<file path="config.mk">
export PLATFORM = ihp-sg13g2
export DESIGN_NAME = mem_arbiter
export DESIGN_NICKNAME = d
export VERILOG_FILES = /design/src/rtl/mem_pkg.sv /design/src/rtl/rr_arbiter2.sv /design/src/rtl/mem_arbiter.sv
export SDC_FILE = /design/constraint.sdc
export NUM_CORES = 1
export LEC_CHECK = 0
export BUFFER_PORTS_ARGS = -buffer_cell sg13g2_buf_2
export CORE_UTILIZATION = 55
export CTS_BUF_LIST = sg13g2_buf_4
export DETAILED_ROUTE_END_ITERATION = 8
export HOLD_SLACK_MARGIN = 0.08
export PLACE_DENSITY = 0.83
export SLEW_MARGIN = 20
export SYNTH_ARGS = -nofsm -noshare
export SYNTH_HDL_FRONTEND = slang
export SYNTH_SLANG_ARGS = --single-unit
</file>
<file path="constraint.sdc">
create_clock -name Clk -period 2.02 [get_ports Clk]
set_clock_uncertainty 0.15 [all_clocks]
set_input_delay 0.404 -clock Clk [delete_from_list [all_inputs] [get_ports Clk]]
set_output_delay 0.404 -clock Clk [all_outputs]
set_load 0.02 [all_outputs]
</file>
<file path="src/rtl/mem_pkg.sv">
// Shared encodings for the memory arbiter: access sizes, FSM states, default address width.
package mem_pkg;

    localparam int ADDR_W_DEF = 9;

    localparam logic [1:0] WORD = 2'b11;
    localparam logic [1:0] HALF = 2'b01;
    localparam logic [1:0] BYTE = 2'b00;

    typedef enum logic [1:0] {
        ST_IDLE,
        ST_ISSUE,
        ST_WAIT,
        ST_DONE
    } state_t;

    // Size 2'b10 has no meaning and is rejected alongside misaligned accesses.
    function automatic logic bad_access(input logic [1:0] size, input logic [1:0] addr_lo);
        return (size == 2'b10) || (size == WORD && addr_lo != 2'b00) || (size == HALF && addr_lo[0]);
    endfunction

    function automatic logic [31:0] zext_read(input logic [1:0] size, input logic [31:0] d);
        case (size)
            HALF:    return {16'h0, d[15:0]};
            BYTE:    return {24'h0, d[7:0]};
            default: return d;
        endcase
    endfunction

endpackage

</file>
<file path="src/rtl/rr_arbiter2.sv">
// Two-requester round-robin picker; grants are combinational, last-grant bit only moves on a taken grant.
module rr_arbiter2 (
    input  logic clk_i,
    input  logic rst_i,
    input  logic en_i,
    input  logic req_data_i,
    input  logic req_fetch_i,
    output logic gnt_data_o,
    output logic gnt_fetch_o
);

    logic last_fetch_q;

    // Ties go to whichever port was not served last; reset favours data first.
    assign gnt_data_o  = req_data_i  & (~req_fetch_i | last_fetch_q);
    assign gnt_fetch_o = req_fetch_i & (~req_data_i  | ~last_fetch_q);

    always_ff @(posedge clk_i) begin
        if (rst_i) begin
            last_fetch_q <= 1'b1;
        end else if (en_i && (gnt_data_o || gnt_fetch_o)) begin
            last_fetch_q <= gnt_fetch_o;
        end
    end

endmodule

</file>
<file path="src/rtl/mem_arbiter.sv">
// Shares one RAM port between instruction fetch and data access; min 4 cycles request-to-response.
// Requesters hold their request until the response pulse; one transaction in flight at a time.
module mem_arbiter
    import mem_pkg::*;
#(
    parameter int TIMEOUT = 15,
    parameter int ADDR_W  = ADDR_W_DEF
) (
    input  logic              Clk,
    input  logic              Reset,
    input  logic              ifReq,
    input  logic [ADDR_W-1:0] ifAddr,
    output logic              ifGrant,
    output logic [31:0]       ifData,
    input  logic              dReq,
    input  logic              dWrite,
    input  logic [ADDR_W-1:0] dAddr,
    input  logic [1:0]        dSize,
    input  logic [31:0]       dDataIn,
    output logic              dDone,
    output logic [31:0]       dDataOut,
    output logic              dError,
    output logic              ramActive,
    output logic              ramReadWrite,
    output logic [ADDR_W-1:0] ramAddress,
    output logic [31:0]       ramDataIn,
    output logic [1:0]        ramDataSize,
    input  logic [31:0]       ramDataOut,
    input  logic              ramComplete
);

    localparam int CNT_W = $clog2(TIMEOUT + 1);

    state_t              state_q, state_d;
    logic                is_data_q, is_data_d;
    logic                err_q, err_d;
    logic                tmo_q, tmo_d;
    logic [CNT_W-1:0]    cnt_q, cnt_d;
    logic [31:0]         rdata_q, rdata_d;
    logic                if_grant_q, if_grant_d;
    logic [31:0]         if_data_q, if_data_d;
    logic                d_done_q, d_done_d;
    logic [31:0]         d_dout_q, d_dout_d;
    logic                d_err_q, d_err_d;
    logic                ram_act_q, ram_act_d;
    logic                ram_rw_q, ram_rw_d;
    logic [ADDR_W-1:0]   ram_addr_q, ram_addr_d;
    logic [31:0]         ram_din_q, ram_din_d;
    logic [1:0]          ram_size_q, ram_size_d;
    logic                gnt_data, gnt_fetch;
    logic                unused_if_lo;

    assign unused_if_lo = ^ifAddr[1:0];

    rr_arbiter2 u_rr (
        .clk_i       (Clk),
        .rst_i       (Reset),
        .en_i        (state_q == ST_IDLE),
        .req_data_i  (dReq),
        .req_fetch_i (ifReq),
        .gnt_data_o  (gnt_data),
        .gnt_fetch_o (gnt_fetch)
    );

    always_comb begin
        state_d    = state_q;
        is_data_d  = is_data_q;
        err_d      = err_q;
        tmo_d      = tmo_q;
        cnt_d      = cnt_q;
        rdata_d    = rdata_q;
        if_grant_d = 1'b0;
        if_data_d  = if_data_q;
        d_done_d   = 1'b0;
        d_dout_d   = d_dout_q;
        d_err_d    = 1'b0;
        ram_act_d  = ram_act_q;
        ram_rw_d   = ram_rw_q;
        ram_addr_d = ram_addr_q;
        ram_din_d  = ram_din_q;
        ram_size_d = ram_size_q;
        case (state_q)
            ST_IDLE: begin
                cnt_d = '0;
                tmo_d = 1'b0;
                if (gnt_data) begin
                    is_data_d  = 1'b1;
                    ram_rw_d   = dWrite;
                    ram_addr_d = dAddr;
                    ram_din_d  = dDataIn;
                    ram_size_d = dSize;
                    err_d      = bad_access(dSize, dAddr[1:0]);
                    // Rejected accesses skip the RAM entirely.
                    state_d    = err_d ? ST_DONE : ST_ISSUE;
                end else if (gnt_fetch) begin
                    is_data_d  = 1'b0;
                    ram_rw_d   = 1'b0;
                    ram_addr_d = {ifAddr[ADDR_W-1:2], 2'b00};
                    ram_size_d = WORD;
                    err_d      = 1'b0;
                    state_d    = ST_ISSUE;
                end
            end
            ST_ISSUE: begin
                ram_act_d = 1'b1;
                state_d   = ST_WAIT;
            end
            ST_WAIT: begin
                if (ramComplete) begin
                    rdata_d   = ramDataOut;
                    ram_act_d = 1'b0;
                    state_d   = ST_DONE;
                end else if (cnt_q == CNT_W'(TIMEOUT - 1)) begin
                    tmo_d     = 1'b1;
                    ram_act_d = 1'b0;
                    state_d   = ST_DONE;
                end else begin
                    cnt_d = cnt_q + 1'b1;
                end
            end
            ST_DONE: begin
                state_d = ST_IDLE;
                if (is_data_q) begin
                    d_done_d = 1'b1;
                    d_err_d  = err_q | tmo_q;
                    if (!err_q && !tmo_q && !ram_rw_q) begin
                        d_dout_d = zext_read(ram_size_q, rdata_q);
                    end
                end else begin
                    if_grant_d = 1'b1;
                    if_data_d  = tmo_q ? 32'h0 : rdata_q;
                end
            end
            default: state_d = ST_IDLE;
        endcase
    end

    always_ff @(posedge Clk) begin
        if (Reset) begin
            state_q    <= ST_IDLE;
            is_data_q  <= 1'b0;
            err_q      <= 1'b0;
            tmo_q      <= 1'b0;
            cnt_q      <= '0;
            rdata_q    <= '0;
            if_grant_q <= 1'b0;
            if_data_q  <= '0;
            d_done_q   <= 1'b0;
            d_dout_q   <= '0;
            d_err_q    <= 1'b0;
            ram_act_q  <= 1'b0;
            ram_rw_q   <= 1'b0;
            ram_addr_q <= '0;
            ram_din_q  <= '0;
            ram_size_q <= '0;
        end else begin
            state_q    <= state_d;
            is_data_q  <= is_data_d;
            err_q      <= err_d;
            tmo_q      <= tmo_d;
            cnt_q      <= cnt_d;
            rdata_q    <= rdata_d;
            if_grant_q <= if_grant_d;
            if_data_q  <= if_data_d;
            d_done_q   <= d_done_d;
            d_dout_q   <= d_dout_d;
            d_err_q    <= d_err_d;
            ram_act_q  <= ram_act_d;
            ram_rw_q   <= ram_rw_d;
            ram_addr_q <= ram_addr_d;
            ram_din_q  <= ram_din_d;
            ram_size_q <= ram_size_d;
        end
    end

    assign ifGrant      = if_grant_q;
    assign ifData       = if_data_q;
    assign dDone        = d_done_q;
    assign dDataOut     = d_dout_q;
    assign dError       = d_err_q;
    assign ramActive    = ram_act_q;
    assign ramReadWrite = ram_rw_q;
    assign ramAddress   = ram_addr_q;
    assign ramDataIn    = ram_din_q;
    assign ramDataSize  = ram_size_q;

endmodule

</file>
Word-level counts from Yosys, hierarchy flattened. Index checks and enable logic that the tools add are counted.

Equal/unequal tests: 13. Reduce and logical (&&, ||, !) cells: 28. Mux-type cells: 27. Bitwise gates (word level): 10. Add/subtract/negate cells: 1.

Operators with widths (count): 32-bit one-hot mux with 2 select lines (1); 32-bit two-way mux (1); 9-bit two-way mux (2); 2-bit two-way mux (7); 2-bit AND reduction (6); 1-bit two-way mux (10); 3-bit AND reduction (3); 2-bit == test, second input constant (4); 4-bit two-way mux (2); 2-bit one-hot mux with 4 select lines (1); 4-bit one-hot mux with 2 select lines (1); 2-bit nonzero test (4); 2-bit by 1-bit == test with 1-bit output, second input constant (3); 2-bit inequality test, second input constant (3); 3-bit inequality test, second input constant (2); 1-bit logical AND (5); 1-bit NOT (5); 4-bit by 1-bit adder with 4-bit output, second input constant (1); 4-bit == test, second input constant (1); 2-bit logical NOT (2); 1-bit one-hot mux with 2 select lines (2); 1-bit logical NOT (3); 1-bit logical OR (3); 1-bit OR (3); other kinds (3) (4).

Logic and storage cells: 96. Flip-flop bits (word level): 154. Output and inout port bits: 112. Input port bits: 90.

Depth between registers and ports, before layout. Gate-level depths: netlist of run 1.

Depth in word-level cells: 7. Mapped depth: 8. Mapped depth without buffers: 4.

Modules after synthesis. Synthesis of run 1 repeated with hierarchy kept, for this count alone.

Cells, all modules: 677. Area, all modules: 12194.4 µm².

By module, submodules not included: mem_arbiter (times used 1, sequential area each 7495.3 µm², cells each 668, area each 12071.0 µm²); rr_arbiter2 (times used 1, sequential area each 49.0 µm², cells each 9, area each 123.4 µm²).

Least setup slack after synthesis of run 1. Ideal clock, no wire load.

Path type: input port to flip-flop. Start point: input port Reset. End point: register if_data_q[27] (netlist: ifData[27]). Library setup time: 0.117 ns. Required time: 1.753 ns. Buffers on the path: 2. Arrival time: 1.053 ns. Setup slack: 0.700 ns. Stages on the path: 5. Path through: buf_4 > nor4_2 > buf_8 > and2_1 > a21o_1.

RTL lines: from (decl) (line mem_arbiter.sv:10) `input logic Reset,`; to (signal assigned) (line mem_arbiter.sv:164) `if_data_q <= if_data_d;`; to (decl) (line mem_arbiter.sv:41) `logic [31:0] if_data_q, if_data_d;`.

Worst setup path after layout of run 1.
Start point: register state_q[1]. End point: register rdata_q[27].

Longest elaborated chain between the ends: 2.

Ends and longest elaborated chain: from (decl) (line mem_arbiter.sv:34) `state_t state_q, state_d;`; from (signal assigned) (line mem_arbiter.sv:157) `state_q <= state_d;`; 2-bit == test (line mem_arbiter.sv:82) `case (state_q)`; 2-bit AND reduction (no source line); to (signal assigned) (line mem_arbiter.sv:162) `rdata_q <= rdata_d;`; to (decl) (line mem_arbiter.sv:39) `logic [31:0] rdata_q, rdata_d;`.

Every way passes these cells. A chain may end at the register's enable or synchronous reset.

==> results of run 1 <==
## what timing repair did
item	CTS	global route
setup endpoints to repair	0	0
hold endpoints to repair	69	0
resized for setup	0	0
hold buffers	69	0
## worst max-delay path: cells and delay by family (launching register included)
family                 cells  cell delay (ps)
buffers and inverters      3              530
and+or+nand+nor            3              520
DFF                        1              210
AOI/OAI and AO/OA          1               90
## stage by stage
step / hold WS [ps] / power [mW]
floorplan: 125 / 4.68
global placement: 133 / 4.84
detailed placement: 139 / 4.85
CTS: 85.5 / 6.55
global route: 80.6 / 6.77
finish: 107 / 6.56
## sequential cells by signal (all words and copies together) (netlist names)
| name | cells |
|---|---|
| dDataOut | 32 |
| ifData | 32 |
| ramDataIn | 32 |
| rdata_q | 32 |
| ramAddress | 9 |
| cnt_q | 4 |
| ramDataSize | 2 |
| state_q | 2 |
| dDone | 1 |
| dError | 1 |
| err_q | 1 |
| ifGrant | 1 |
| is_data_q | 1 |
| ramActive | 1 |
| ramReadWrite | 1 |
| tmo_q | 1 |
| u_rr.last_fetch_q | 1 |
## logic make-up after synthesis
logic type                share of synthesized area (%)
xor gates and xnor gates                          0.119
AOI/OAI and AO/OA                                  12.6
buffers and inverters                              5.54
muxes                                             0.148
other                                            0.0593
DFF                                                61.6
and+or+nand+nor                                    19.9
## final cells by class
| class | instances | area (um2) |
|---|---|---|
| Multi-Input combinational cell | 455 | 4010 |
| Sequential cell | 154 | 7540 |
| Tie cell | 154 | 1120 |
| Clock buffer | 49 | 711 |
| Inverter | 5 | 27.2 |
| Clock inverter | 6 | 32.7 |
| Fill cell | 883 | 5020 |
| Timing Repair Buffer | 340 | 3470 |
## cells in the final DEF (no fill, tap or decap), drive strengths merged
cell type	count
nor4	4
and3	1
nand2b	13
nand3	25
a22oi	5
tiehi	154
nor2	26
dfrbpq	154
nor3	16
a21oi	95
nand2	165
nor2b	5
o21ai	11
a221oi	8
xnor2	1
nand4	1
mux2	1
buf	320
a21o	32
and2	43
dlygate4sd3	69
inv	11
and4	3
## power groups by stage
stage          Sequential, mW  Combinational [mW]  Clock, mW
6_report                 4.32               0.586       1.66
5_1_grt                  4.33               0.644       1.80
4_1_cts                  4.32               0.566       1.66
3_5_place_dp             4.37               0.480          0
3_3_place_gp             4.36               0.474          0
2_1_floorplan            4.40               0.281          0
## worst max-delay path by stage
stage,startpoint,end,slack (ps),depth (start not counted)
after detailed placement,Reset,dDataOut[11]$_SDFFE_PP0P_,400,7
after global placement,Reset,dDataOut[11]$_SDFFE_PP0P_,440,7
after global routing,state_q[1]$_SDFFE_PP0P_,rdata_q[27]$_SDFFE_PP0P_,230,7
after floorplan,Reset,ifData[27]$_SDFFE_PP0P_,700,5
final,state_q[1]$_SDFFE_PP0P_,rdata_q[27]$_SDFFE_PP0P_,400,7
after CTS,state_q[1]$_SDFFE_PP0P_,rdata_q[27]$_SDFFE_PP0P_,360,7
## per-layer routing
layer   global-route usage (%)  vias to the layer above  share of wire [%]  wire, um
Metal4                   0.702                        0                4.2      1240
Metal2                    30.4                     2797                 54     15700
Metal1                       -                     3186                  -         -
Metal3                    17.2                      183                 42     12300
Metal5                       0                        -                  0         0
==> impl_metrics.toml, run 1 <==
[outcome]
status = "complete, but fails checks"
violations = "fanout limit"

[global_route]
grt_remaining_overflow = 0
grtUsageTotal_pct = 11.7
antenna_found_initial = 0
grt_pass1_vias = 6470
grt_pass1_wl_um = 45100
grt_max_degree = 17

[worst_setup_path]
cp.required_ps = 2120
cp-start-kind = "register"
worst_path_most_repeated_cell = "buf_1"
crit-reg2reg-launch = "state_q[1]$_SDFFE_PP0P_"
r2r_slack_ps = 400
crit_arrival_ps = 1730
slowest_delay_ps = 220
path_cells = "buf_1 -> nor2b_1 -> and2_1 -> buf_1 -> buf_1 -> nand2_1 -> a21oi_1"
end_kind = "register"
r2r-end = "rdata_q[27]$_SDFFE_PP0P_"
crit_type = "reg -> reg"
crit_fanout = 7
ff2ff_path_depth = 7
cp_slowest_cell = "and2_1"

[clock_tree]
clockBufferDepth = 3
cts_tree = "built"
clkLatencyLatePin_ps = 400
htree_levels = 5
post-cts-setup-buffer-count = 0
clkSinkCount = 154
root_buffer = "buf_4"
clk_pin_slew_worst_paths_ps = 40
numCtsBuffers = 49

[detailed_routing]
drt-total-wl_um = 29200
drt_pass1_iterations = 4
viasPerCell = 5.30
drc = 0
drt_iter0_drc = 337
avgRoutedWirePerCell_um = 25.1
ant_nets = 0
vias = 6166

[synth]
yosysSeqAreaShare_pct = 61.6
syn_inst = 669
yosysTopAreaCellShare_pct = 61.6
synth_seq_cells = 154
netlist_area_um2 = 12200
synth_ff_type = "dfrbpq_1"
synth_area_leader_cell = "dfrbpq_1"
synth_cell_types = 28
syn_area_per_cell_um2 = 18.3
yosys_warnings = 1
yosys-top-cells-count = "164 x nand2_1, 154 x dfrbpq_1, 95 x a21oi_1"
synthTopCellsByArea = "dfrbpq_1 62%, nand2_1 9.7%, a21oi_1 7.0%"
yosysMostFrequentCell = "nand2_1"

[place]
placed_cell_area_um2 = 15000
dp_slack_ps = 403
gp_congestion = 0.589
io_buffers = 199
hpwlAfterDp_um = 20600
dpl.cell_count = 1039

[finish]
fin_cells = 1163
drive_gt1_share_pct = 21.9
design_area_um2 = 16900
syn_to_final_growth_pct = 38.2
final_core_util_pct = 77.1
fin_nets = 1249
antenna_cells = 0

[power_and_ir_drop]
p_clk_share_pct = 25.2
leakagePower_nw = 432
switching_power_mw = 1.15
vdd_drop_max_v = 0.00579
p_per_area_nw_per_um2 = 388
combPwrFrac_pct = 8.9
p_seq_share_pct = 65.8
p_int_mw = 5.41
swShare_pct = 17.5

[worst_hold_path]
min_to = "state_q[0]$_SDFFE_PP0P_"
hold_path.class = "in -> reg"
holdCritStartpoint = "ifReq"
hold-path-cell-count = 3

[floorplanning]
fp.coreArea_um2 = 21900
fp-row-count = 39
start_util_pct = 55.8
die_h_um = 184
dieWidth_um = 184
io_pins = 202
taps = 0
die_area_um2 = 33900

[timing]
drv_fanout = 1
setup_tns_ps = 0
hold_viol_final = 0
setup_ws_ps = 395
drv_slew = 0
fmax_mhz = 616
max_slew_margin_pct = 84.7
period_needed_ps = 1620
worst_pin_slew_ps = 384
rsz0062_at_grt = "false"
fin_crit_sh_pct = 80.4
setup_viol = 0

[job]
drv_cap = 0
(Power assumes the default switching activity.)
==> run 2, diff against run 1 <==
--- a/config.mk
+++ b/config.mk
@@ -6,11 +6,11 @@
 export NUM_CORES = 1
 export LEC_CHECK = 0
 export BUFFER_PORTS_ARGS = -buffer_cell sg13g2_buf_2
-export CORE_UTILIZATION = 55
+export CORE_UTILIZATION = 49
 export CTS_BUF_LIST = sg13g2_buf_4
 export DETAILED_ROUTE_END_ITERATION = 8
 export HOLD_SLACK_MARGIN = 0.08
-export PLACE_DENSITY = 0.83
+export PLACE_DENSITY = 0.78
 export SLEW_MARGIN = 20
 export SYNTH_ARGS = -nofsm -noshare
 export SYNTH_HDL_FRONTEND = slang
==> constraint.sdc (replaced) <==
create_clock -name Clk -period 1.4 [get_ports Clk]
set_clock_uncertainty 0.15 [all_clocks]
set_input_delay 0.28 -clock Clk [delete_from_list [all_inputs] [get_ports Clk]]
set_output_delay 0.28 -clock Clk [all_outputs]
set_load 0.02 [all_outputs]
==> run 2 against run 1 <==
- the flow still finishes with violations (fanout limit)
- critical path depth is 1 higher
- sequential share of layout area is 1.3 points lower
- register-to-register slack worse by 320 ps
- sequential power is 44% higher
- first-iteration DRC count is 53% higher
- die area is 9.9% higher
- cell area is 3.1% higher
- clock-buffer cell count stayed put
- cell count is 2.8% higher
- hold slack better by 12 ps
- largest cell class unchanged
==> impl_metrics.toml, run 2 (synthesized netlist as in run 1, its figures left out) <==
[outcome]
status = "complete, but fails checks"
violations = "fanout limit"

[floorplanning]
fp.coreArea_um2 = 24400
die_h_um = 193
taps = 0
fp-row-count = 41
start_util_pct = 50.2
die_area_um2 = 37300
io_pins = 202
dieWidth_um = 193

[finish]
drive_gt1_share_pct = 23.3
fin_nets = 1282
fillers = 1077
final_cell_mix = "216 x buf_2, 164 x nand2_1, 154 x tiehi"
layout_commonest_cell = "buf_2"
syn_to_final_growth_pct = 42.6
antenna_cells = 0
fin_cells = 1196

[worst_setup_path]
r2r_slack_ps = 80
r2r-end = "state_q[0]$_SDFFE_PP0P_"
cp.required_ps = 1510
crit_arrival_ps = 1440
ff2ff_path_depth = 5
end_kind = "register"
crit_path_start = "ifReq"
crit-reg2reg-launch = "cnt_q[0]$_SDFFE_PP0P_"
crit_end = "ramDataIn[19]$_SDFFE_PP0P_"
cp-start-kind = "primary input"
crit_fanout = 8
crit_type = "in -> reg"

[global_route]
grtUsageTotal_pct = 11.1
grt_remaining_overflow = 0
grt_pass1_wl_um = 46500
grt_max_degree = 17
antenna_found_initial = 0
grt_pass1_vias = 6582

[job]
drv_cap = 0

[worst_hold_path]
hold-path-cell-count = 4
hold_path.class = "in -> reg"

[timing]
fin_crit_sh_pct = 95.0
drv_fanout = 1
rsz0062_at_grt = "false"
max_slew_margin_pct = 90.8
hold_viol_final = 0
setup_viol = 0
period_needed_ps = 1330
fmax_mhz = 752
drv_slew = 0
setup_tns_ps = 0
worst_pin_slew_ps = 231

[clock_tree]
root_buffer = "buf_4"
clk_pin_slew_worst_paths_ps = 50
htree_levels = 5
numCtsBuffers = 49
clkSinkCount = 154
clockBufferDepth = 3
cts_tree = "built"
clkLatencyLatePin_ps = 400

[detailed_routing]
vias = 6413
drc = 0
viasPerCell = 5.36
drt-total-wl_um = 30900
avgRoutedWirePerCell_um = 25.9
ant_nets = 0
drt_pass1_iterations = 4
drt_iter0_drc = 515

[place]
gp_congestion = 0.575
hpwlAfterDp_um = 20900
io_buffers = 199
dpl.cell_count = 1051

[power_and_ir_drop]
p_per_area_nw_per_um2 = 551
leakagePower_nw = 557
vdd_drop_max_v = 0.00932
total_power_mw = 9.61
-- run 2: routing by layer --
layer / vias to the layer above / routed length (um) / GRT usage [%]
Metal1: 3257 / - / -
Metal2: 2932 / 16800 / 29.1
Metal3: 224 / 12500 / 15.8
Metal4: 0 / 1630 / 0.923
Metal5: - / 0 / 0
-- run 2: timing repair --
item	CTS	global route
hold buffers	88	0
hold endpoints to repair	86	0
endpoints found under the setup margin	0	49
gates resized for setup	0	9
setup buffers	0	2
-- run 2: area by class of cell --
type,count,area [um2],share of cell area (%)
Clock inverter,6,32.7,0.187
Tie cell,154,1120,6.41
Inverter,5,27.2,0.156
Multi-Input combinational cell,455,4020,23.0
Clock buffer,49,711,4.08
Sequential cell,154,7550,43.3
Timing Repair Buffer,373,3990,22.9
-- run 2: worst max-delay path: stages --
cell and delay (ps):
dlygate4sd3_1 350, buf_2 90, nand2b_1 100, nand3_1 80
buf_4 120, buf_1 170, nand2_1 130, a21oi_1 110
-- run 2: per-stage QoR --
step                instance area [um2]  setup WS (ps)  utilization, %  hold slack (ps)
global placement                  15200           70.8            62.4              133
detailed placement                15200           64.1            62.4              137
floorplan                         13300            204               -              125
finish                            17400           70.1            71.5              119
global route                      17400           13.3            71.5              106
CTS                               17400           58.1            71.3              101
-- run 2: how the worst min path moves through the flow --
stage | slack, ps | from | end
global route | 110 | Reset | cnt_q[0]$_SDFFE_PP0P_
finish | 120 | dReq | ramAddress[6]$_SDFFE_PP0P_
detailed placement | 140 | dDataOut[17]$_SDFFE_PP0P_ | dDataOut[17]$_SDFFE_PP0P_
floorplan | 130 | rdata_q[10]$_SDFFE_PP0P_ | dDataOut[10]$_SDFFE_PP0P_
CTS | 100 | dReq | u_rr.last_fetch_q$_SDFFE_PP1P_
global placement | 130 | dDataOut[27]$_SDFFE_PP0P_ | dDataOut[27]$_SDFFE_PP0P_
-- run 2: where the power goes --
group / internal (mW) / total, mW / switching (mW)
Clock: 1.29 / 2.43 / 1.14
Combinational: 0.425 / 0.933 / 0.508
Sequential: 6.16 / 6.24 / 0.0824
